The PDK used here is IHP SG13G2 with a modified .lib file: the timing, capacitance and power values were changed, while the .lef, .gds and wire RC files are unchanged. All results below are for the modified .lib, and differ from what the original PDK gives.

<file path="config.mk">
export PLATFORM = ihp-sg13g2
export DESIGN_NAME = small_multiplier
export DESIGN_NICKNAME = d
export VERILOG_FILES = /design/src/rtl/small_multiplier_pkg.sv /design/src/rtl/plus1.sv /design/src/rtl/small_multiplier.sv
export SDC_FILE = /design/constraint.sdc
export NUM_CORES = 1
export LEC_CHECK = 0
export BUFFER_PORTS_ARGS = -buffer_cell sg13g2_buf_2
export CAP_MARGIN = 20
export CORE_AREA = 25 25 130 102
export CTS_CLUSTER_DIAMETER = 100
export DETAILED_ROUTE_END_ITERATION = 8
export DIE_AREA = 0 0 155 127
export GPL_TIMING_DRIVEN = 0
export LIB_FILES = /design/modified/sg13g2_stdcell_typ_1p20V_25C.lib
export PLACE_DENSITY = 0.79
export SKIP_LAST_GASP = 1
export SLEW_MARGIN = 20
export SYNTH_ARGS = -nofsm -noshare
export SYNTH_HDL_FRONTEND = slang
export SYNTH_SLANG_ARGS = --single-unit
</file>
<file path="constraint.sdc">
create_clock -name clock -period 2.1 [get_ports clock]
set_input_delay 0.105 -clock clock [delete_from_list [all_inputs] [get_ports clock]]
set_output_delay 0.105 -clock clock [all_outputs]
set_load 0.005 [all_outputs]
</file>
<file path="src/rtl/small_multiplier_pkg.sv">
// Shared constants for the serial arithmetic blocks (multiplier and divider).
// Holds the control-state encoding used by both FSMs.
package small_multiplier_pkg;

    typedef enum logic {
        STATE_IDLE = 1'b0,
        STATE_CALC = 1'b1
    } state_t;

endpackage

</file>
<file path="src/rtl/plus1.sv">
// Incrementer used for the step counter; wraps silently at 2**WIDTH.
module plus1 #(
    parameter int unsigned WIDTH = 5
) (
    input  logic [WIDTH-1:0] value,
    output logic [WIDTH-1:0] result
);

    assign result = value + WIDTH'(1);

endmodule

</file>
<file path="src/rtl/small_multiplier.sv">
// Unsigned shift-and-add multiplier: one WIDTH+1-bit add per clock, WIDTH steps per product.
// done pulses for one cycle when product updates; busy covers the CALC steps only.
module small_multiplier
    import small_multiplier_pkg::*;
#(
    parameter int unsigned WIDTH         = 8,
    parameter int unsigned WIDTH_LOG_MAX = 5
) (
    input  logic               clock,
    input  logic               reset,
    input  logic               start,
    input  logic [WIDTH-1:0]   multiplicand,
    input  logic [WIDTH-1:0]   multiplier,
    output logic               busy,
    output logic               done,
    output logic [2*WIDTH-1:0] product
);

    state_t                   state_q, state_d;
    logic [WIDTH-1:0]         mc_q, mc_d;
    logic [2*WIDTH:0]         acc_q, acc_d;
    logic [WIDTH_LOG_MAX-1:0] pos_q, pos_d, pos_inc;
    logic [2*WIDTH-1:0]       product_q, product_d;
    logic                     done_q, done_d;
    logic [WIDTH:0]           hi;
    logic [2*WIDTH-1:0]       acc_step;

    plus1 #(
        .WIDTH(WIDTH_LOG_MAX)
    ) u_pos_inc (
        .value (pos_q),
        .result(pos_inc)
    );

    // acc[2W] stays zero; the upper half plus one carry bit feeds the single adder.
    assign hi       = acc_q[2*WIDTH:WIDTH] + (acc_q[0] ? {1'b0, mc_q} : '0);
    assign acc_step = {hi, acc_q[WIDTH-1:1]};

    always_comb begin
        state_d   = state_q;
        mc_d      = mc_q;
        acc_d     = acc_q;
        pos_d     = pos_q;
        product_d = product_q;
        done_d    = 1'b0;
        unique case (state_q)
            STATE_IDLE: begin
                if (start) begin
                    mc_d    = multiplicand;
                    acc_d   = {{(WIDTH + 1){1'b0}}, multiplier};
                    pos_d   = '0;
                    state_d = STATE_CALC;
                end
            end
            STATE_CALC: begin
                acc_d = {1'b0, acc_step};
                pos_d = pos_inc;
                if (pos_q == WIDTH_LOG_MAX'(WIDTH - 1)) begin
                    product_d = acc_step;
                    done_d    = 1'b1;
                    state_d   = STATE_IDLE;
                end
            end
            default: state_d = STATE_IDLE;
        endcase
    end

    always_ff @(posedge clock or posedge reset) begin
        if (reset) begin
            state_q   <= STATE_IDLE;
            mc_q      <= '0;
            acc_q     <= '0;
            pos_q     <= '0;
            product_q <= '0;
            done_q    <= 1'b0;
        end else begin
            state_q   <= state_d;
            mc_q      <= mc_d;
            acc_q     <= acc_d;
            pos_q     <= pos_d;
            product_q <= product_d;
            done_q    <= done_d;
        end
    end

    assign busy    = (state_q == STATE_CALC);
    assign done    = done_q;
    assign product = product_q;

endmodule

</file>
<file path="ihp-sg13g2_excerpts/config.mk">
# Some lines of ihp-sg13g2/config.mk
# The design's config.mk overrides what is set with ?=.
export DONT_USE_CELLS += \
sg13g2_lgcp_1 \
sg13g2_sighold \
sg13g2_slgcp_1 \
sg13g2_dfrbp_2
export MIN_ROUTING_LAYER    ?= Metal2
export MAX_ROUTING_LAYER    ?= Metal5
</file>
<file path="ihp-sg13g2_excerpts/tech.lef">
# Some lines of ihp-sg13g2/lef/sg13g2_tech.lef
LAYER Metal1
  TYPE ROUTING ;
  DIRECTION HORIZONTAL ;
  PITCH 0.42 ;
  WIDTH 0.16 ;
END Metal1
LAYER Metal2
  TYPE ROUTING ;
  DIRECTION VERTICAL ;
  PITCH 0.48 ;
  WIDTH 0.20 ;
END Metal2
LAYER Metal3
  TYPE ROUTING ;
  DIRECTION HORIZONTAL ;
  PITCH 0.42 ;
  WIDTH 0.20 ;
END Metal3
LAYER Metal4
  TYPE ROUTING ;
  DIRECTION VERTICAL ;
  PITCH 0.48 ;
  WIDTH 0.20 ;
END Metal4
LAYER Metal5
  TYPE ROUTING ;
  DIRECTION HORIZONTAL ;
  PITCH 0.42 ;
  WIDTH 0.20 ;
END Metal5
# Some lines of ihp-sg13g2/lef/sg13g2_stdcell.lef
SITE CoreSite
  CLASS CORE ;
  SIZE 0.48 BY 3.78 ;
END CoreSite
</file>
<file path="ihp-sg13g2_excerpts/setRC.tcl">
# Some lines of ihp-sg13g2/setRC.tcl
# kohm/um and pF/um, for estimates until the routed wires are extracted.
set_layer_rc -layer Metal2 -resistance 2.53519E-03 -capacitance 1.69121E-04
set_layer_rc -layer Metal3 -resistance 1.54329E-03 -capacitance 1.82832E-04
set_layer_rc -layer Metal4 -resistance 6.31424E-04 -capacitance 1.66454E-04
set_layer_rc -layer Metal5 -resistance 6.84051E-04 -capacitance 8.57431E-05
set_wire_rc -signal -resistance 2.07259E-03 -capacitance 1.73072E-04
set_wire_rc -clock -resistance 2.48603E-03 -capacitance 1.44812E-04
</file>
<file path="ihp-sg13g2_excerpts/modified/cells.lib">
/* modified .lib (not the original values) */
/* An excerpt, not the whole library; the values are the modified ones that the flow read. Cells:
   for some kinds of gate, the type with the most instances after synthesis (run 1). It also covers
   part of the worst setup path after synthesis (run 1). Some of that path's arcs have their delay
   table, with only the index points near the path's slews and loads. Where several tables fit an
   arc's edges, the slowest sets its delay; tables that set no delay on this path are left out. The
   other tables are samples, cut to their first index points. Other cells, attributes and tables are
   omitted. */
/* /design/modified/sg13g2_stdcell_typ_1p20V_25C.lib (modified) */
library (sg13g2_stdcell_typ_1p20V_25C) {
  delay_model : table_lookup;
  capacitive_load_unit (1,pf);
  leakage_power_unit : "1pW";
  time_unit : "1ns";
  voltage_unit : "1V";
  nom_voltage : 1.2;
  power_lut_template (POWER_7x7ds1) {
    variable_1 : input_transition_time;
    variable_2 : total_output_net_capacitance;
  }
  lu_table_template (TIMING_DELAY_7x7ds1) {
    variable_1 : input_net_transition;
    variable_2 : total_output_net_capacitance;
  }
  power_lut_template (passive_POWER_7x1ds1) {
    variable_1 : input_transition_time;
  }
  cell (sg13g2_a21oi_1) {
    area : 9.072;
    cell_leakage_power : 68.6862;
    pin (Y) {
      direction : "output";
      function : "!((A1*A2)+B1)";
    }
    pin (A1) {
      direction : "input";
      capacitance : 0.00325503;
      rise_capacitance : 0.00322479;
      fall_capacitance : 0.00328527;
    }
    pin (A2) {
      direction : "input";
      capacitance : 0.00329345;
      rise_capacitance : 0.00334349;
      fall_capacitance : 0.00324341;
    }
    pin (B1) {
      direction : "input";
      capacitance : 0.00310855;
      rise_capacitance : 0.0031847;
      fall_capacitance : 0.00303241;
    }
  }
  cell (sg13g2_a22oi_1) {
    area : 10.8486;
    pin (Y) {
      direction : "output";
      function : "!((A1*A2)+(B1*B2))";
      timing () {
        related_pin : "A1";
        timing_sense : negative_unate;
        timing_type : combinational;
        when : "(A2 * B1)";
        cell_fall (TIMING_DELAY_7x7ds1) {
          index_1 ("0.0186, 0.0966");
          index_2 ("0.001, 0.0234");
          values ( \
            "0.0480479, 0.150844", \
            "0.0821731, 0.196246" \
          );
        }
      }
    }
    pin (A1) {
      direction : "input";
      capacitance : 0.0033519;
      rise_capacitance : 0.00332702;
      fall_capacitance : 0.00337678;
    }
    pin (A2) {
      direction : "input";
      capacitance : 0.00334335;
      rise_capacitance : 0.00339882;
      fall_capacitance : 0.00328788;
    }
    pin (B1) {
      direction : "input";
      capacitance : 0.0032809;
      rise_capacitance : 0.00342905;
      fall_capacitance : 0.00313276;
    }
    pin (B2) {
      direction : "input";
      capacitance : 0.00325662;
      rise_capacitance : 0.00332509;
      fall_capacitance : 0.00318816;
    }
  }
  cell (sg13g2_and2_1) {
    area : 9.072;
    cell_leakage_power : 82.566;
    pin (X) {
      direction : "output";
      function : "(A*B)";
      timing () {
        related_pin : "A";
        timing_sense : positive_unate;
        timing_type : combinational;
        cell_rise (TIMING_DELAY_7x7ds1) {
          index_1 ("0.0186, 0.0966");
          index_2 ("0.001, 0.0234, 0.039");
          values ( \
            "0.0497231, 0.101311, 0.134089", \
            "0.0738654, 0.126184, 0.158904" \
          );
        }
      }
    }
    pin (A) {
      direction : "input";
      capacitance : 0.00287309;
      rise_capacitance : 0.00287514;
      fall_capacitance : 0.00287104;
    }
    pin (B) {
      direction : "input";
      capacitance : 0.00286582;
      rise_capacitance : 0.00292613;
      fall_capacitance : 0.0028055;
    }
  }
  cell (sg13g2_buf_1) {
    area : 7.2576;
    cell_leakage_power : 69.4997;
    pin (X) {
      direction : "output";
      function : "A";
      timing () {
        related_pin : "A";
        timing_sense : positive_unate;
        timing_type : combinational;
        cell_rise (TIMING_DELAY_7x7ds1) {
          index_1 ("0.0186, 0.0966");
          index_2 ("0.001, 0.0234");
          values ( \
            "0.0352876, 0.0818736", \
            "0.0589118, 0.105952" \
          );
        }
      }
    }
    pin (A) {
      direction : "input";
      capacitance : 0.00172018;
      rise_capacitance : 0.00174247;
      fall_capacitance : 0.00169788;
    }
  }
  cell (sg13g2_dfrbpq_1) {
    area : 48.9888;
    cell_leakage_power : 382.887;
    pin (Q) {
      direction : "output";
      function : "IQ";
      timing () {
        related_pin : "CLK";
        timing_sense : non_unate;
        timing_type : rising_edge;
        cell_rise (TIMING_DELAY_7x7ds1) {
          index_1 ("0.0186, 0.0966");
          index_2 ("0.001, 0.0234, 0.039");
          values ( \
            "0.168817, 0.23928, 0.286062", \
            "0.209394, 0.280478, 0.327385" \
          );
        }
      }
    }
    pin (CLK) {
      direction : "input";
      capacitance : 0.0026312;
      rise_capacitance : 0.00282088;
      fall_capacitance : 0.00240989;
      internal_power () {
        rise_power (passive_POWER_7x1ds1) {
          index_1 ("0.0186, 0.0966");
          values ( \
            "0.0165702, 0.0159907" \
          );
        }
      }
    }
    pin (D) {
      direction : "input";
      capacitance : 0.00134864;
      rise_capacitance : 0.00133905;
      fall_capacitance : 0.00135823;
    }
    pin (RESET_B) {
      direction : "input";
      capacitance : 0.00483233;
      rise_capacitance : 0.00484176;
      fall_capacitance : 0.00482446;
    }
    ff (IQ,IQN) {
      clear : "RESET_B'";
      clocked_on : "CLK";
      next_state : "D";
    }
  }
  cell (sg13g2_inv_1) {
    area : 5.4432;
    cell_leakage_power : 23.9412;
    pin (Y) {
      direction : "output";
      function : "!(A)";
      timing () {
        related_pin : "A";
        timing_sense : negative_unate;
        timing_type : combinational;
        cell_rise (TIMING_DELAY_7x7ds1) {
          index_1 ("0.0186, 0.0966, 0.174");
          index_2 ("0.001, 0.0234, 0.039");
          values ( \
            "0.01748, 0.0721624, 0.108916", \
            "0.0338584, 0.108272, 0.146491", \
            "0.0420404, 0.136876, 0.179551" \
          );
        }
      }
    }
    pin (A) {
      direction : "input";
      capacitance : 0.00260938;
      rise_capacitance : 0.00265647;
      fall_capacitance : 0.0025623;
    }
  }
  cell (sg13g2_mux2_1) {
    area : 18.144;
    cell_leakage_power : 105.926;
    pin (X) {
      direction : "output";
      function : "(!S*A0)+(S*A1)";
      timing () {
        related_pin : "A1";
        timing_sense : positive_unate;
        timing_type : combinational;
        cell_fall (TIMING_DELAY_7x7ds1) {
          index_1 ("0.0186, 0.0966, 0.174");
          index_2 ("0.001, 0.0234");
          values ( \
            "0.0863242, 0.152874", \
            "0.114521, 0.181949", \
            "0.135902, 0.205222" \
          );
        }
      }
      internal_power () {
        related_pin : "S";
        rise_power (POWER_7x7ds1) {
          index_1 ("0.0186, 0.0966");
          index_2 ("0.001, 0.0234");
          values ( \
            "0.0169736, 0.0176853", \
            "0.0168028, 0.0174784" \
          );
        }
      }
    }
    pin (A0) {
      direction : "input";
      capacitance : 0.00239127;
      rise_capacitance : 0.00242779;
      fall_capacitance : 0.00235475;
    }
    pin (A1) {
      direction : "input";
      capacitance : 0.00248076;
      rise_capacitance : 0.00251713;
      fall_capacitance : 0.0024444;
    }
    pin (S) {
      direction : "input";
      capacitance : 0.00434327;
      rise_capacitance : 0.00438307;
      fall_capacitance : 0.00430347;
    }
  }
  cell (sg13g2_nand2_1) {
    area : 7.2576;
    cell_leakage_power : 52.8096;
    pin (Y) {
      direction : "output";
      function : "!(A*B)";
      internal_power () {
        related_pin : "B";
        rise_power (POWER_7x7ds1) {
          index_1 ("0.0186, 0.0966, 0.174");
          index_2 ("0.001, 0.0234");
          values ( \
            "0.00218669, 0.00235208", \
            "0.00201568, 0.00219948", \
            "0.0021461, 0.00213035" \
          );
        }
      }
    }
    pin (A) {
      direction : "input";
      capacitance : 0.00236646;
      rise_capacitance : 0.00240066;
      fall_capacitance : 0.00233226;
    }
    pin (B) {
      direction : "input";
      capacitance : 0.00244206;
      rise_capacitance : 0.00253874;
      fall_capacitance : 0.00234536;
    }
  }
  cell (sg13g2_nand3b_1) {
    area : 12.7008;
    pin (Y) {
      direction : "output";
      function : "!(!A_N*B*C)";
      timing () {
        related_pin : "C";
        timing_sense : negative_unate;
        timing_type : combinational;
        cell_fall (TIMING_DELAY_7x7ds1) {
          index_1 ("0.0186, 0.0966, 0.174");
          index_2 ("0.001, 0.0234, 0.039");
          values ( \
            "0.0505971, 0.164901, 0.243202", \
            "0.0715862, 0.190639, 0.269359", \
            "0.0856212, 0.212544, 0.292289" \
          );
        }
      }
    }
    pin (A_N) {
      direction : "input";
      capacitance : 0.0018225;
      rise_capacitance : 0.00184707;
      fall_capacitance : 0.00179792;
    }
    pin (B) {
      direction : "input";
      capacitance : 0.00243793;
      rise_capacitance : 0.00252461;
      fall_capacitance : 0.00235125;
    }
    pin (C) {
      direction : "input";
      capacitance : 0.00245167;
      rise_capacitance : 0.00255114;
      fall_capacitance : 0.00235219;
    }
  }
  cell (sg13g2_nor2_1) {
    area : 7.2576;
    cell_leakage_power : 42.291;
    pin (Y) {
      direction : "output";
      function : "!(A+B)";
      timing () {
        related_pin : "A";
        timing_sense : negative_unate;
        timing_type : combinational;
        cell_rise (TIMING_DELAY_7x7ds1) {
          index_1 ("0.0186, 0.0966");
          index_2 ("0.001, 0.0234");
          values ( \
            "0.0360752, 0.148709", \
            "0.0564251, 0.175474" \
          );
        }
      }
    }
    pin (A) {
      direction : "input";
      capacitance : 0.00252376;
      rise_capacitance : 0.00250011;
      fall_capacitance : 0.00254742;
    }
    pin (B) {
      direction : "input";
      capacitance : 0.00242282;
      rise_capacitance : 0.002484;
      fall_capacitance : 0.00236163;
    }
  }
  cell (sg13g2_o21ai_1) {
    area : 9.072;
    cell_leakage_power : 72.1848;
    pin (Y) {
      direction : "output";
      function : "!((A1+A2)*B1)";
      timing () {
        related_pin : "A1";
        timing_sense : negative_unate;
        timing_type : combinational;
        cell_rise (TIMING_DELAY_7x7ds1) {
          index_1 ("0.0186, 0.0966");
          index_2 ("0.001, 0.0234, 0.039");
          values ( \
            "0.0614942, 0.205737, 0.304505", \
            "0.0877204, 0.235549, 0.334578" \
          );
        }
      }
    }
    pin (A1) {
      direction : "input";
      capacitance : 0.0032704;
      rise_capacitance : 0.00336025;
      fall_capacitance : 0.00318055;
    }
    pin (A2) {
      direction : "input";
      capacitance : 0.00324038;
      rise_capacitance : 0.00342171;
      fall_capacitance : 0.00305905;
    }
    pin (B1) {
      direction : "input";
      capacitance : 0.00311334;
      rise_capacitance : 0.00320063;
      fall_capacitance : 0.00302605;
    }
  }
  cell (sg13g2_or4_1) {
    area : 14.5152;
    cell_leakage_power : 45.9203;
    pin (X) {
      direction : "output";
      function : "(A+B+C+D)";
      timing () {
        related_pin : "C";
        timing_sense : positive_unate;
        timing_type : combinational;
        cell_fall (TIMING_DELAY_7x7ds1) {
          index_1 ("0.0186, 0.0966, 0.174");
          index_2 ("0.001, 0.0234");
          values ( \
            "0.186187, 0.283222", \
            "0.214889, 0.31264", \
            "0.238819, 0.337527" \
          );
        }
      }
    }
    pin (A) {
      direction : "input";
      capacitance : 0.00219967;
      rise_capacitance : 0.00221087;
      fall_capacitance : 0.00218848;
    }
    pin (B) {
      direction : "input";
      capacitance : 0.00212258;
      rise_capacitance : 0.00215241;
      fall_capacitance : 0.00209275;
    }
    pin (C) {
      direction : "input";
      capacitance : 0.00209473;
      rise_capacitance : 0.00213806;
      fall_capacitance : 0.00205141;
    }
    pin (D) {
      direction : "input";
      capacitance : 0.00202495;
      rise_capacitance : 0.00211358;
      fall_capacitance : 0.00193631;
    }
  }
  cell (sg13g2_xnor2_1) {
    area : 14.5152;
    cell_leakage_power : 70.1161;
    pin (Y) {
      direction : "output";
      function : "!(A^B)";
    }
    pin (A) {
      direction : "input";
      capacitance : 0.00444121;
      rise_capacitance : 0.00446743;
      fall_capacitance : 0.00441499;
    }
    pin (B) {
      direction : "input";
      capacitance : 0.00401976;
      rise_capacitance : 0.00403659;
      fall_capacitance : 0.00400294;
    }
  }
  cell (sg13g2_xor2_1) {
    area : 14.5152;
    pin (X) {
      direction : "output";
      function : "(A^B)";
      timing () {
        related_pin : "B";
        timing_sense : positive_unate;
        timing_type : combinational;
        when : "!A";
        cell_fall (TIMING_DELAY_7x7ds1) {
          index_1 ("0.0186, 0.0966, 0.174");
          index_2 ("0.001, 0.0234");
          values ( \
            "0.063962, 0.112082", \
            "0.0886206, 0.137882", \
            "0.105412, 0.155913" \
          );
        }
      }
    }
    pin (A) {
      direction : "input";
      capacitance : 0.00453876;
      rise_capacitance : 0.00459278;
      fall_capacitance : 0.00448474;
    }
    pin (B) {
      direction : "input";
      capacitance : 0.00405713;
      rise_capacitance : 0.00412125;
      fall_capacitance : 0.00399302;
    }
  }
}
</file>
The following results are with the modified .lib, not the original.
==> After elaboration in Yosys (flattened, before gate mapping) <==
Cells that the tools add are included.
{ "word_totals": {"ff_bits": 48, "latchBits": 0, "ramBits": 0, "romBits": 0, "inputBits": 19, "mem_count": 0} }
{ "op_classes": {"add_sub_neg": 2, "mul": 0, "n_div": 0, "magnitude_cmp": 0, "eq_ne": 2, "shift": 0, "muxes": 10, "bitwise": 1, "reduce_logical": 2} }
{ "op_table": {"columns": ["op", "count"], "rows": [
  ["$pmux W17 S2", 1],
  ["$mux W17", 1],
  ["$pmux W5 S2", 1],
  ["$add A9 B8 Y9", 1],
  ["$mux W8", 1],
  ["$add A5 B1 Y5 const B", 1],
  ["$eq A5 B3 Y1 const B", 1],
  ["$mux W5", 1],
  ["$mux W1", 4],
  ["$reduce_and A2 Y1", 2],
  ["$ne A2 B2 Y1 const B", 1],
  ["$pmux W1 S2", 1],
  ["$not A1 Y1", 1]
]} }

==> Longest topological paths before layout <==
Gate-level depths: netlist (run 1).
{ "depth": {"depth_word": 3, "ltp_mapped": 8, "mapped_depth_nobuf": 7} }

==> Cells and area by module <==
From an unflattened synthesis (run 1), not the netlist that was laid out.
{ "unflattened": {"hier_cells": 234, "hier_area_um2": 4250.9} }
{ "by_module_without_submodules": {"columns": ["mod", "instances", "cells_each", "area_per_inst_um2", "seq_area_each_um2"], "rows": [
  ["small_multiplier", 1, 226, 4160.2, 2302.5],
  ["plus1", 1, 8, 90.7, 0.0]
]} }

==> Worst setup path after synthesis (run 1) <==
OpenSTA, ideal clock, no wires.
{ "synth_path": {"path_type": "flip-flop to flip-flop", "start": "register acc_q[8]", "end": "register product_q[14], in the netlist product[14]", "setup_time_ps": 130, "arrival_ps": 1142, "required_time_ps": 1970, "slack_ps": 828, "stages_incl_launch_ff": 8, "n_path_buf": 0, "path_cell_list": "dfrbpq_1 > a22oi_1 > or4_1 > a22oi_1 > a21o_1 > nand3b_1 > xor2_1 > mux2_1"} }
{ "synth_between": {"elab_chain_len": 1} }
{ "synth_lines": {"columns": ["element", "line", "text"], "rows": [
  ["start: declaration", "small_multiplier.sv:21", "logic [2*WIDTH:0] acc_q, acc_d;"],
  ["start signal: assignment", "small_multiplier.sv:72", "acc_q <= '0;"],
  ["start signal: assignment", "small_multiplier.sv:79", "acc_q <= acc_d;"],
  ["$add A9 B8 Y9", "small_multiplier.sv:36", "assign hi = acc_q[2*WIDTH:WIDTH] + (acc_q[0] ? {1'b0, mc_q} : '0);"],
  ["end signal: assignment", "small_multiplier.sv:81", "product_q <= product_d;"],
  ["end: declaration", "small_multiplier.sv:23", "logic [2*WIDTH-1:0] product_q, product_d;"]
]} }
No other way between the ends.
A chain may end at the register's enable or synchronous reset.

==> Worst setup path in the final report (run 1) <==
{ "layout_path": {"start": "register acc_q[8]", "end": "register product_q[12], in the netlist product[12]"} }
Same word-level chain as after synthesis.

==> Cells and area after synthesis (run 1), for the excerpt's cell types <==
{ "synth_cell_usage": {"columns": ["cell", "count", "total_area_um2"], "rows": [
  ["dfrbpq_1", 47, 2302.5],
  ["nand2_1", 33, 239.5],
  ["o21ai_1", 26, 235.9],
  ["mux2_1", 22, 399.2],
  ["a21oi_1", 18, 163.3],
  ["nor2_1", 16, 116.1],
  ["and2_1", 12, 108.9],
  ["buf_1", 10, 72.6],
  ["inv_1", 8, 43.5],
  ["xnor2_1", 6, 87.1],
  ["xor2_1", 6, 87.1],
  ["a22oi_1", 4, 43.4],
  ["nand3b_1", 3, 38.1],
  ["or4_1", 2, 29.0],
  ["types not in the excerpt (15)", 41, 491.7],
  ["total", 254, 4457.8]
]} }

==> Cell delays on the worst setup path before layout (run 1) <==
OpenSTA, ideal clock, no wires.
{ "synth_launch": {"path_type": "flip-flop to flip-flop", "launch_clock_arrival_ns": 0.0000} }
{ "synth_path_arcs": {"columns": ["cell", "arc", "edges", "input_transition_ns", "fanout", "load_pF", "cell_delay_ns"], "rows": [
  ["dfrbpq_1", "CLK->Q", "rise->rise", 0.0000, 4, 0.0127, 0.1959],
  ["a22oi_1", "A1->Y", "rise->fall", 0.0671, 3, 0.0065, 0.0964],
  ["or4_1", "C->X", "fall->fall", 0.0764, 2, 0.0055, 0.2269],
  ["a22oi_1", "B1->Y", "fall->rise", 0.0560, 5, 0.0160, 0.1749],
  ["a21o_1", "A1->X", "rise->rise", 0.1874, 3, 0.0073, 0.1789],
  ["nand3b_1", "C->Y", "rise->fall", 0.0526, 2, 0.0070, 0.0912],
  ["xor2_1", "B->X", "fall->fall", 0.0727, 1, 0.0024, 0.0842],
  ["mux2_1", "A1->X", "fall->fall", 0.0365, 1, 0.0014, 0.0939]
]} }
{ "synth_capture": {"arrival_ns": 1.1423, "required_time_ns": 1.9699, "slack_ns": 0.8276} }

The following results are with the modified .lib, not the original.
==> results of run 1 <==
==> routing by layer <==
metal   wire length (um)  vias to the layer above  global-route usage
Metal1                 -                     1049                   -
Metal2              4100                      878               0.140
Metal3              3960                       37               0.101
Metal4               179                        3                   0
Metal5                11                        -                   0
==> power groups by stage <==
stage / combinational (W) / clock, W / sequential (W)
4_1_cts: 0.00160 / 0.000456 / 0.00289
2_1_floorplan: 0.00118 / 0 / 0.00286
5_1_grt: 0.00175 / 0.000493 / 0.00293
3_3_place_gp: 0.00151 / 0 / 0.00290
3_5_place_dp: 0.00159 / 0 / 0.00291
6_report: 0.00159 / 0.000448 / 0.00289
==> synth_stat cells <==
master,instances
sg13g2_mux2_2,1
sg13g2_or2_2,2
sg13g2_xnor2_1,6
sg13g2_dfrbpq_1,47
sg13g2_inv_1,8
sg13g2_or2_1,1
sg13g2_a21oi_1,18
sg13g2_nor2_1,16
sg13g2_buf_4,1
sg13g2_a21o_1,3
sg13g2_and2_1,12
sg13g2_mux2_1,22
sg13g2_xor2_1,6
sg13g2_a22oi_1,4
sg13g2_buf_1,10
sg13g2_or3_1,2
sg13g2_nand4_1,1
sg13g2_or4_1,2
sg13g2_nand3_1,10
sg13g2_nand2_1,33
sg13g2_nand3b_1,3
sg13g2_buf_8,3
sg13g2_and3_1,1
sg13g2_o21ai_1,26
sg13g2_nand2b_1,3
sg13g2_a221oi_1,5
sg13g2_and4_1,1
sg13g2_nor2b_1,4
sg13g2_nor3_1,3
==> worst max path at each step <==
stage / endpoint / slack [ps] / cells past startpoint
2_1_floorplan: product[14] / 830 / 7
3_3_place_gp: product[12] / 640 / 7
3_5_place_dp: product[14] / 610 / 7
4_1_cts: product[14] / 600 / 7
5_1_grt: product[12] / 440 / 7
6_report: product[12] / 570 / 7
==> logic make-up after synthesis <==
kind of cell           after synthesis
buffers and inverters               22
AO/OA/AOI/OAI                       56
multiplexers                        23
AND/OR/NAND/NOR                     94
flip-flops                          47
XOR/XNOR                            12
==> worst max-delay path, stage by stage (launching register included) <==
cell	delay, ps
sg13g2_dfrbpq_1	230
sg13g2_a22oi_1	130
sg13g2_or4_1	250
sg13g2_a22oi_1	260
sg13g2_a21oi_1	180
sg13g2_a221oi_1	190
sg13g2_mux2_1	110
sg13g2_and2_1	60
==> through the flow <==
stage | setup slack [ps] | instance area (sq um) | std cells | total power (W) | util
3_5_place_dp | 615 | 4930 | 310 | 0.00450 | 0.659
5_1_grt | 440 | 5070 | 320 | 0.00517 | 0.678
2_1_floorplan | 828 | 4460 | 254 | 0.00404 | -
4_1_cts | 601 | 5070 | 320 | 0.00495 | 0.678
3_3_place_gp | 635 | 4780 | 290 | 0.00441 | 0.640
6_report | 575 | 5070 | 320 | 0.00493 | 0.678
==> area by class of cell <==
class / instances / area, sq um / area share
Timing Repair Buffer: 56 / 472 / 0.0930
Inverter: 8 / 43.5 / 0.00858
Sequential cell: 47 / 2300 / 0.454
Clock buffer: 10 / 145 / 0.0286
Buffer: 14 / 158 / 0.0311
Multi-Input combinational cell: 185 / 1950 / 0.385
==> state kept, by name, summed over array words and instances, names as in the netlist <==
name and cells:
mc_q 8, product 16, busy 1, done 1, pos_q 5, acc_q 16
==> results.md, run 1 <==
Run status:
- The run finished with clean final reports.

Synthesis:
- After synthesis the netlist holds a flip-flop and latch count of 47.
- The distinct cell type count of the synthesized netlist is 29.
- When the netlist entered floorplanning its net count stood at 273.
- Of the post-synthesis cell area, the part taken by muxes is 0.0940.
- The yosys synthesis warning count is 1.
- By area, the combinational part of the netlist is dominated by simple AND/OR/NAND/NOR gates.
- The sequential element share of the synthesized area is 0.517.
- The synthesized design spends more area on one cell type than any other, namely sg13g2_dfrbpq_1.
- The mapped netlist covers 0.00446 sq mm.
- The simple logic cell fraction of the synthesized area is 0.181.
- The compound-gate portion of the synthesized area is 0.124.
- Of the total synthesized cell area, the portion taken by XOR and XNOR cells is 0.0391.
- Ranked by total cell area, the synthesized netlist is headed by sg13g2_dfrbpq_1 52%, sg13g2_mux2_1 9.0%, sg13g2_nand2_1 5.4%.
- The per-instance average area after synthesis is 17.6 sq um.
- Synthesis produced 254 cells.
- Of the post-synthesis cell area, the dominant cell type holds 0.517.

Critical path:
- The worst setup path startpoint is acc_q[8].
- Of all nets on the critical path, the largest fanout is 5.
- The endpoint identified for the worst register-to-register timing path is product[12].
- The worst reg2reg path startpoint is acc_q[8].
- The worst setup path is launched from a flip-flop.
- The setup check on the worst reg-to-reg path leaves a slack of 570 ps.
- The worst reg-to-reg path cell count is 7.
- STA puts the critical path data required time at 2130 ps.
- The critical path in this run is classified as reg2reg.
- For the worst setup path, the data arrival time is 1550 ps.
- The worst setup path is captured at a flip-flop.

Routing:
- The final wirelength is 8.25 mm.
- Using the TritonRoute via totals, the vias-per-cell ratio works out to 6.15.
- The pre-antenna-repair detailed-routing pass consisted of 4 iterations.
- Dividing the detail-routed wire length by the instance count gives 25.8 um.
- Once detail routing completed, the nets flagged for antenna violations numbered 0.
- The via count of the routed design is 1967.
- The total DRC errors in the routed layout is 0.
- The detailed router finished its first iteration with 129 violations.

GRT:
- The via count of the first global-routing pass was 2043.
- The aggregate global routing overflow is 0.
- The largest net degree at the start of global routing is 9.
- The first global-routing pass estimated 12.9 mm of wire.
- Across every metal layer, demand over resource in global routing totals 0.0591.
- The number of antenna violations at the first check in global routing is 0.

Cells and area:
- Of the cells placed in the final design, the portion with a size suffix greater than 1 is 0.166.
- In the layout the commonest cells are 47 x sg13g2_dfrbpq_1, 36 x sg13g2_buf_2, 33 x sg13g2_nand2_1.
- The count of nets after finishing is 340.
- The diode insertion count for antenna repair is 0.
- Compared with the post-synthesis result, the final layout area differs by 13.8%.
- The library cell used most frequently in the layout, excluding fill and tap cells, is sg13g2_dfrbpq_1.
- The layout has 360 filler cells.

Power and ir drop:
- The leakage power total is 105 nW.
- The worst-case vdd ir drop is 0.00675 V.
- The internal power of the cells totals 0.00396 W.
- The clock network fraction of total power is 0.091.
- The sequential fraction of design power is 0.587.
- The part of the total power dissipated in combinational logic is 0.323.
- The total net switching power is 0.000973 W.
- Of the total power, the share spent switching nets is 0.197.
- The power density over cell area is 972 mW/mm^2.

Floorplanning:
- 37 I/O pins were placed.
- The initial utilization of the core area, before any placement, comes to 0.596.
- The overall die height is 127 um.
- The die covers 0.0197 sq mm.
- The number of standard-cell rows in the floorplan is 19.
- The placeable core area is 0.00748 sq mm.
- The die boundary width is 155 um.
- Tap insertion was completed with 0 tapcells.

Timing:
- The slew at the pin closest to its max-slew limit is 288 ps.
- The max-fanout violation count is 0.
- The final worst-path cycle share is 0.726.
- Setup repair after global routing left no endpoint under its margin.
- Derived from the worst setup path, the maximum achievable clock frequency is 656 MHz.
- Hold is met by 82.8 ps.
- The max-slew violation total from the final report came to 0.
- The count of endpoints failing hold in the final timing report is 0.
- The final-report setup violation count is 0.
- The final sum of negative setup slack is 0 ps.
- Across the routed clock network, the largest skew measured is 4.76 ps.
- The worst relative slew slack is 0.885.
- The minimum period implied by the final worst setup slack is 1530 ps.

CTS:
- In this run the post-CTS setup repair buffer count came out at 0.
- Counting every sink on the clock net gives 47.
- The clock reaches the later pin of the worst-skew pair after 150 ps.
- The post-cts gate resize count is 0.
- In this run, CTS created clock tree buffers numbering 9.
- The longest clock path from root to sink contains 2 buffers.
- The CTS H-tree depth is 3.
- For this design, the CTS-stage hold fixing added 0 buffers.
- The CTS clock-pin slew for the worst setup and hold paths is 30 ps.
- TritonCTS built the clock tree.
- CTS placed an instance of sg13g2_buf_4 at the clock tree root.

Place:
- Routability-driven placement finished with a final weighted congestion of 0.482.
- The wire-length estimate of the detail-placed layout is 6.55 mm.
- During placement, the flow inserted port buffers numbering 36.

Run:
- Max-cap violations in this run came to 0.

Hold path:
- The tightest min-delay check is of the in2reg type.
- The hold path endpoint is mc_q[3].
- The hold-critical path depth is 3.
- The worst hold path begins at multiplicand[3].
Note: power is estimated with default switching activity, not from simulation.
==> run 2: changes to the inputs <==
- ABC_AREA: not set -> 1
- CORE_AREA: 25 25 130 102 -> 25 25 133 104
- DIE_AREA: 0 0 155 127 -> 0 0 158 129
- PLACE_DENSITY: 0.79 -> 0.72
- clock period: 2.1 -> 1.3 ns (I/O delays scaled with it)
The following results are with the modified .lib, not the original.
==> results.md, run 2 <==
Timing:
- Measured against its own limit, the worst slew margin works out to 0.921.
- The minimum period implied by the final worst setup slack is 1130 ps.
- The max-fanout violation count was 0.
- The worst hold margin is 66.2 ps.
- The max-slew violation total from the final report is 0.
- Setup violations remaining at the end of the flow were counted as 0.
- The count of endpoints failing hold in the final timing report came to 0.
- Across all setup checks in the final design, the least slack found is 174 ps.
- Setup repair after global routing left no endpoint under its margin.
- The highest achievable clock rate is 888 MHz.
- Summed over all failing endpoints, the final setup total negative slack is 0 ps.
- Dividing the final minimum period by the clock period gives 0.867.
- Across the routed clock network, the largest skew measured is 3.79 ps.
- The slew at the pin closest to its max-slew limit is 199 ps.

CTS:
- Clock latency on the worst-skew pair, taken at its later pin, is 150 ps.
- The CTS H-tree depth is 3.
- The CTS root buffer is sg13g2_buf_4.
- Counting along the longest clock path gives a buffer depth of 2.
- Once the clock tree was built, the resizer swapped 0 gates to a different size.
- The clock tree from TritonCTS is done.
- The number of setup buffers added after CTS is 0.
- The CTS clock-pin slew for the worst setup and hold paths is 30 ps.
- The count of hold-fix buffers inserted at cts is 0.
- Counting the buffers created by CTS gives 9.
- The clock sink count is 47.

Synthesis:
- Counting every net in the synthesized netlist gives 229.
- For this run, the leading register cell type out of synthesis is sg13g2_dfrbpq_1.
- In the synthesized netlist, the number of instances is 210.
- The netlist area before placement is 0.00400 sq mm.
- Yosys attributes the largest share of cell area to sg13g2_dfrbpq_1 58%, sg13g2_nand2_1 9.8%, sg13g2_mux2_1 7.3%.
- In this run, synthesis produced a sequential element count of 47.
- For this run, the number of Yosys warnings is 1.
- The most common cell in the synthesized netlist is sg13g2_nand2_1.
- The sequential element share of the synthesized area is 0.576.
- By count the netlist is led by 54 x sg13g2_nand2_1, 47 x sg13g2_dfrbpq_1, 20 x sg13g2_nand2_2.
- The netlist uses 18 different library cells.
- The area share of the leading cell type in the synthesized netlist is 0.576.
- A synthesized cell averages 19.0 sq um.
- The synthesized design spends more area on one cell type than any other, namely sg13g2_dfrbpq_1.

Cells and area:
- The most frequent standard cell in the layout excluding fill and tap cells is sg13g2_nand2_1.
- The fill cell instance count of the final layout is 426.
- The finished layout holds 270 standard cells, fillers aside.
- 0 antenna diodes ended up in the layout.
- The area growth from synthesis to layout is 14.3%.
- In the layout the commonest cells are 54 x sg13g2_nand2_1, 47 x sg13g2_dfrbpq_1, 37 x sg13g2_buf_2.
- The count of nets after finishing is 290.
- In the final layout, the share of cells above drive strength 1 is 0.270.

Routing:
- The first detailed-routing pass took 4 iterations.
- The routed wire length per instance is 24.8 um.
- The final wirelength is 6.70 mm.
- For this run, design rule violations remaining after detail routing come to 0.
- The routed layout has 1554 vias.
- After the first detailed-routing iteration, the DRC count stood at 92.
- The routed wire length on Metal4 is 107 um.
- After detailed routing, the Metal3 layer carries 3.09 mm of wire.
- The count of nets left with antenna violations once routing finished came out at 0.
- The detailed router put a total of 3.50 mm of wire on Metal2.
- Dividing the detail-routed via count by the number of cells gives 5.76.

Floorplanning:
- The die area is 0.0204 sq mm.
- For this configuration, the core starts out at a cell density of 0.492.
- The die is 129 um tall.
- The region available for standard cell placement spans 0.00813 sq mm.
- The die boundary width is 158 um.
- The number of tap cells added at floorplan is 0.
- The number of standard-cell rows in the floorplan is 20.
- The number of ports placed on the die boundary is 37.

Critical path:
- The critical path class is reg2reg.
- The worst setup path startpoint is busy.
- The critical path data arrival time is 1130 ps.
- The kind of start point of the critical path is a flip-flop.
- Of all nets on the critical path, the largest fanout is 8.
- STA classifies the critical path endpoint as a flip-flop.
- The worst reg2reg path startpoint is busy.
- The data required time of the worst path is 1310 ps.

GRT:
- The via count of the first global-routing pass is 1677.
- The number of antenna violations at the first check in global routing is 0.
- Entering global routing, the biggest net connects 9 pins.
- The aggregate global routing overflow is 0.
- The wire length of the first global-routing pass is 10.4 mm.
- In the global route stage, overall resource usage came out at 0.0473.

Run:
- The number of maximum-capacitance violations is 0.

Place:
- Summed over all nets, the half-perimeter wirelength after detailed placement is 5.29 mm.
- Counting tap cells, the placed design contains a total of 260 instances.
- OpenSTA, run right after detailed placement, puts the worst setup slack at 185 ps.
- In this run the tool buffered the top-level ports with 36 buffer cells.
- Routability-driven placement finished with a final weighted congestion of 0.453.

Run status:
- The run finished with clean final reports.

Power and ir drop:
- VDD sags by at most 0.0106 V.
- The leakage power total is 144 nW.
- The overall power after layout is 0.00711 W.
- In this run the power density over the cells is 1560 mW/mm^2.

Hold path:
- The kind of path behind the tightest hold check is in2reg.
- The startpoint identified for the worst hold timing path is multiplier[4].
==> run 2: path summary, 6_finish.rpt <==
path                                to  slack [ps]  cells after the start
setup / recovery           product[11]         170                      7
hold / removal                acc_q[4]          70                      3
setup reg to reg           product[11]         170                      7
hold reg to reg            product[14]         290                      2
max in group asynchronous    acc_q[13]         700                      5
min in group asynchronous     acc_q[7]         250                      3
==> run 2: power breakdown <==
group	internal [W]	switching (W)	total, W
clock	0.000429	0.000276	0.000705
combinational	0.00119	0.000665	0.00186
sequential	0.00432	0.000235	0.00455
==> run 2: area by class of cell <==
| cell class | count | area (sq um) | share of cell area |
|---|---|---|---|
| plain buffers | 8 | 147 | 0.0322 |
| clock buffers | 10 | 145 | 0.0318 |
| inverters | 7 | 38.1 | 0.00834 |
| multi-input cells | 148 | 1510 | 0.330 |
| flip-flops and latches | 47 | 2300 | 0.504 |
| repair buffers | 50 | 428 | 0.0937 |
==> run 2: worst max-delay path: stages, from the launching register on <==
cell and delay [ps]:
sg13g2_dfrbpq_1 190, sg13g2_buf_1 110, sg13g2_nand2_1 80, sg13g2_nor3_2 170, sg13g2_inv_1 120, sg13g2_buf_2 90, sg13g2_buf_1 110, sg13g2_o21ai_1 110
==> run 2: cells by family (layout without fill, tap and decap cells) <==
kind of cell,after synthesis,count (layout),synth area share
simple gates,100,100,0.213
flops,47,47,0.576
compound gates,18,18,0.0413
mux,16,16,0.0726
buf+inv,15,75,0.0463
xor+xnor,14,14,0.0508
==> run 2: stage by stage <==
stage           util  cell area [sq um]
6_report       0.562               4570
3_5_place_dp   0.544               4430
2_1_floorplan      -               4000
4_1_cts        0.562               4570
3_3_place_gp   0.532               4320
5_1_grt        0.562               4570
==> run 2: routing by layer <==
layer / up-vias / share of wire / track usage
Metal5: - / 0 / 0
Metal4: 0 / 0.016 / 0
Metal3: 20 / 0.46 / 0.0794
Metal2: 687 / 0.52 / 0.114
Metal1: 847 / - / -
==> run 3: changes to the inputs <==
- BUFFER_PORTS_ARGS: -buffer_cell sg13g2_buf_2 -> -buffer_cell sg13g2_buf_4
- CTS_BUF_LIST: not set -> sg13g2_buf_4 sg13g2_buf_8 sg13g2_buf_16
- SLEW_MARGIN: 20 -> not set
The following results are with the modified .lib, not the original.
==> results.md, run 3 (synthesis results as in run 2) <==
Run status:
- The run finished with clean final reports.

Floorplanning:
- After floorplanning, the core was divided into 20 placement rows.
- The overall die height is 129 um.
- The die covers 0.0204 sq mm.
- The initial utilization of the core area, before any placement, comes to 0.492.
- The number of tap cells added at floorplan is 0.
- The die boundary width is 158 um.
- In this run the count of I/O pins placed on the die edge is 37.
- The placeable core area is 0.00813 sq mm.

Cells and area:
- The share of post-route cells with drive strength above 1 is 0.270.
- The area growth from synthesis to final layout is 19.2%.
- The library cell used most frequently in the layout, excluding fill and tap cells, is sg13g2_nand2_1.
- In the layout the commonest cells are 54 x sg13g2_nand2_1, 47 x sg13g2_dfrbpq_1, 46 x sg13g2_buf_4.
- Counting the fill cells in the layout gives 424.
- The count of nets after finishing is 290.
- The diode insertion count for antenna repair is 0.
- The area of combinational cells with multiple inputs is 0.00151 sq mm.
- The register cell area after layout is 0.00230 sq mm.

Timing:
- The max-fanout violation count is 0.
- The minimum period implied by the final worst setup slack is 1110 ps.
- Based on the critical path, the design can be clocked at up to 905 MHz.
- The max-slew violation total from the final report is 0.
- Of the available clock period, the critical path in the final layout requires 0.850.
- In the final timing run, aggregate negative setup slack is 0 ps.
- Setup repair after global routing left no endpoint under its margin.
- The count of endpoints failing hold in the final timing report is 0.
- Setup violations remaining at the end of the flow were counted as 0.
- The slew at the pin closest to its max-slew limit is 185 ps.
- Across the routed clock network, the largest skew measured is 4.80 ps.
- The worst relative slew slack is 0.926.

CTS:
- The clock tree from TritonCTS is done.
- The number of post-CTS setup repair buffers is 0.
- The number of CTS-inserted buffers is 9.
- The CTS root buffer is sg13g2_buf_4.
- The count of hold-fix buffers inserted at cts is 0.
- The clock sink count is 47.
- The later pin in the worst-skew pair is clocked with a latency of 150 ps.
- The post-cts gate resize count is 0.
- The CTS clock-pin slew for the worst setup and hold paths is 30 ps.
- The CTS H-tree depth is 3.
- The longest clock path from root to sink contains 2 buffers.

Critical path:
- Walking the worst path, the cells encountered are buf_16 -> nand2_2 -> xnor2_1 -> nand2_2 -> nand2_2 -> nand2_2 -> nand2_2 -> nand2_2 -> nand2_2 -> nand2_2 -> nand2_2 -> nand2_2 -> nand2_2 -> xnor2_1 -> o21ai_1.
- STA classifies the critical path endpoint as a flip-flop.
- The critical path class is reg2reg.
- The cell with the most instances on the worst path is sg13g2_nand2_2.
- The critical path data arrival time is 1110 ps.
- In this design, the stage delay of the slowest critical-path cell is 220 ps.
- The worst setup path is launched from a flip-flop.
- The maximum fanout encountered on the critical timing path is 7.
- STA puts the critical path data required time at 1310 ps.
- For this design, the slowest cell found on the critical path is sg13g2_dfrbpq_1.

Hold path:
- The tightest min-delay check is of the in2reg type.

Run:
- The number of maximum-capacitance violations is 0.

Routing:
- For this run, design rule violations remaining after detail routing come to 0.
- The sum of Metal3 wire segment lengths after detailed routing is 3.08 mm.
- The routed wire length on Metal4 is 21 um.
- In this run, the number of DRC markers left after iteration 0 of detailed routing was 85.
- The routed layout has 1514 vias.
- The detail-routed via count per cell is 5.61.
- The routed wire length per instance is 24.6 um.
- The count of nets left with antenna violations once routing finished came out at 0.
- For this run, the detailed router's first-pass iteration total came to 4.
- The sum of routed wire segments on Metal2 is 3.55 mm.
- For this block, the routed nets add up to 6.64 mm of wire.

GRT:
- The wire length of the first global-routing pass is 10.7 mm.
- For this run, the total global-route usage over all layers was measured as 0.0484.
- The via count of the first global-routing pass came to 1717.
- The number of antenna violations at the first check in global routing was 0.
- The largest net degree at the start of global routing is 9.
- The total overflow left after global routing is 0.

Power and ir drop:
- For this design the ratio of total power to cell area is 1530 mW/mm^2.
- The analysis attributes to cell leakage a power of 140 nW.
- VDD sags by at most 0.0129 V.
- The completed layout was analyzed and its total power is 0.00727 W.

Place:
- At the end of routability-driven placement, the weighted congestion stood at 0.452.
- The detailed placer's ending HPWL is 5.36 mm.
- The number of input and output port buffers inserted is 36.
-- run 3: cell types whose count changed in the layout (fill, tap and decap cells not counted) --
cell / delta
sg13g2_buf_4: +36
sg13g2_buf_2: -36
-- run 3: critical path, delay by kind of cell, from the launching register on --
kind | cells | cell delay, ps
AOI/OAI and AO/OA | 1 | 90
and+or+nand+nor | 11 | 400
DFF | 1 | 220
buffers and inverters | 1 | 60
xor gates and xnor gates | 2 | 190
-- run 3: power breakdown --
| part | total (W) | switching, W | internal, W |
|---|---|---|---|
| Clock | 0.000709 | 0.000280 | 0.000430 |
| Combinational | 0.00200 | 0.000657 | 0.00134 |
| Sequential | 0.00456 | 0.000244 | 0.00432 |
| Total | 0.00727 | 0.00118 | 0.00609 |
-- run 3: routing by layer --
| layer | vias up | global-route usage | share of wire |
|---|---|---|---|
| Metal4 | 0 | 0 | 0.0032 |
| Metal5 | - | 0 | 0 |
| Metal1 | 850 | - | - |
| Metal2 | 654 | 0.110 | 0.53 |
| Metal3 | 10 | 0.0860 | 0.46 |
-- run 3: path summary, 6_finish.rpt --
kind / from / end / slack, ps / cells after the start
min in group asynchronous: reset / acc_q[5] / 250 / 3
max: acc_q[0] / acc_q[13] / 190 / 15
max in group asynchronous: reset / acc_q[15] / 820 / 4
min reg2reg: product[15] / product[15] / 290 / 2
max reg2reg: acc_q[0] / acc_q[13] / 190 / 15
min: multiplier[4] / acc_q[4] / 60 / 3
-- run 3: metrics by stage --
step / area [sq um] / hold slack [ps] / instances / utilization / worst slack (ps)
CTS: 4770 / 54.8 / 270 / 0.586 / 187
floorplan: 4000 / 168 / 210 / - / 297
detailed placement: 4620 / 217 / 260 / 0.569 / 204
finish: 4770 / 58.5 / 270 / 0.586 / 195
global route: 4770 / 55.7 / 270 / 0.586 / 57.3
global placement: 4520 / 215 / 246 / 0.556 / 28.1
-- run 3: cell type report --
| cell class | instances | share of cell area |
|---|---|---|
| sequential | 47 | 0.483 |
| clock buffer | 10 | 0.0305 |
| inverter | 7 | 0.00799 |
| timing repair buffer | 50 | 0.131 |
| buffer | 8 | 0.0308 |
| multi-input combinational | 148 | 0.317 |
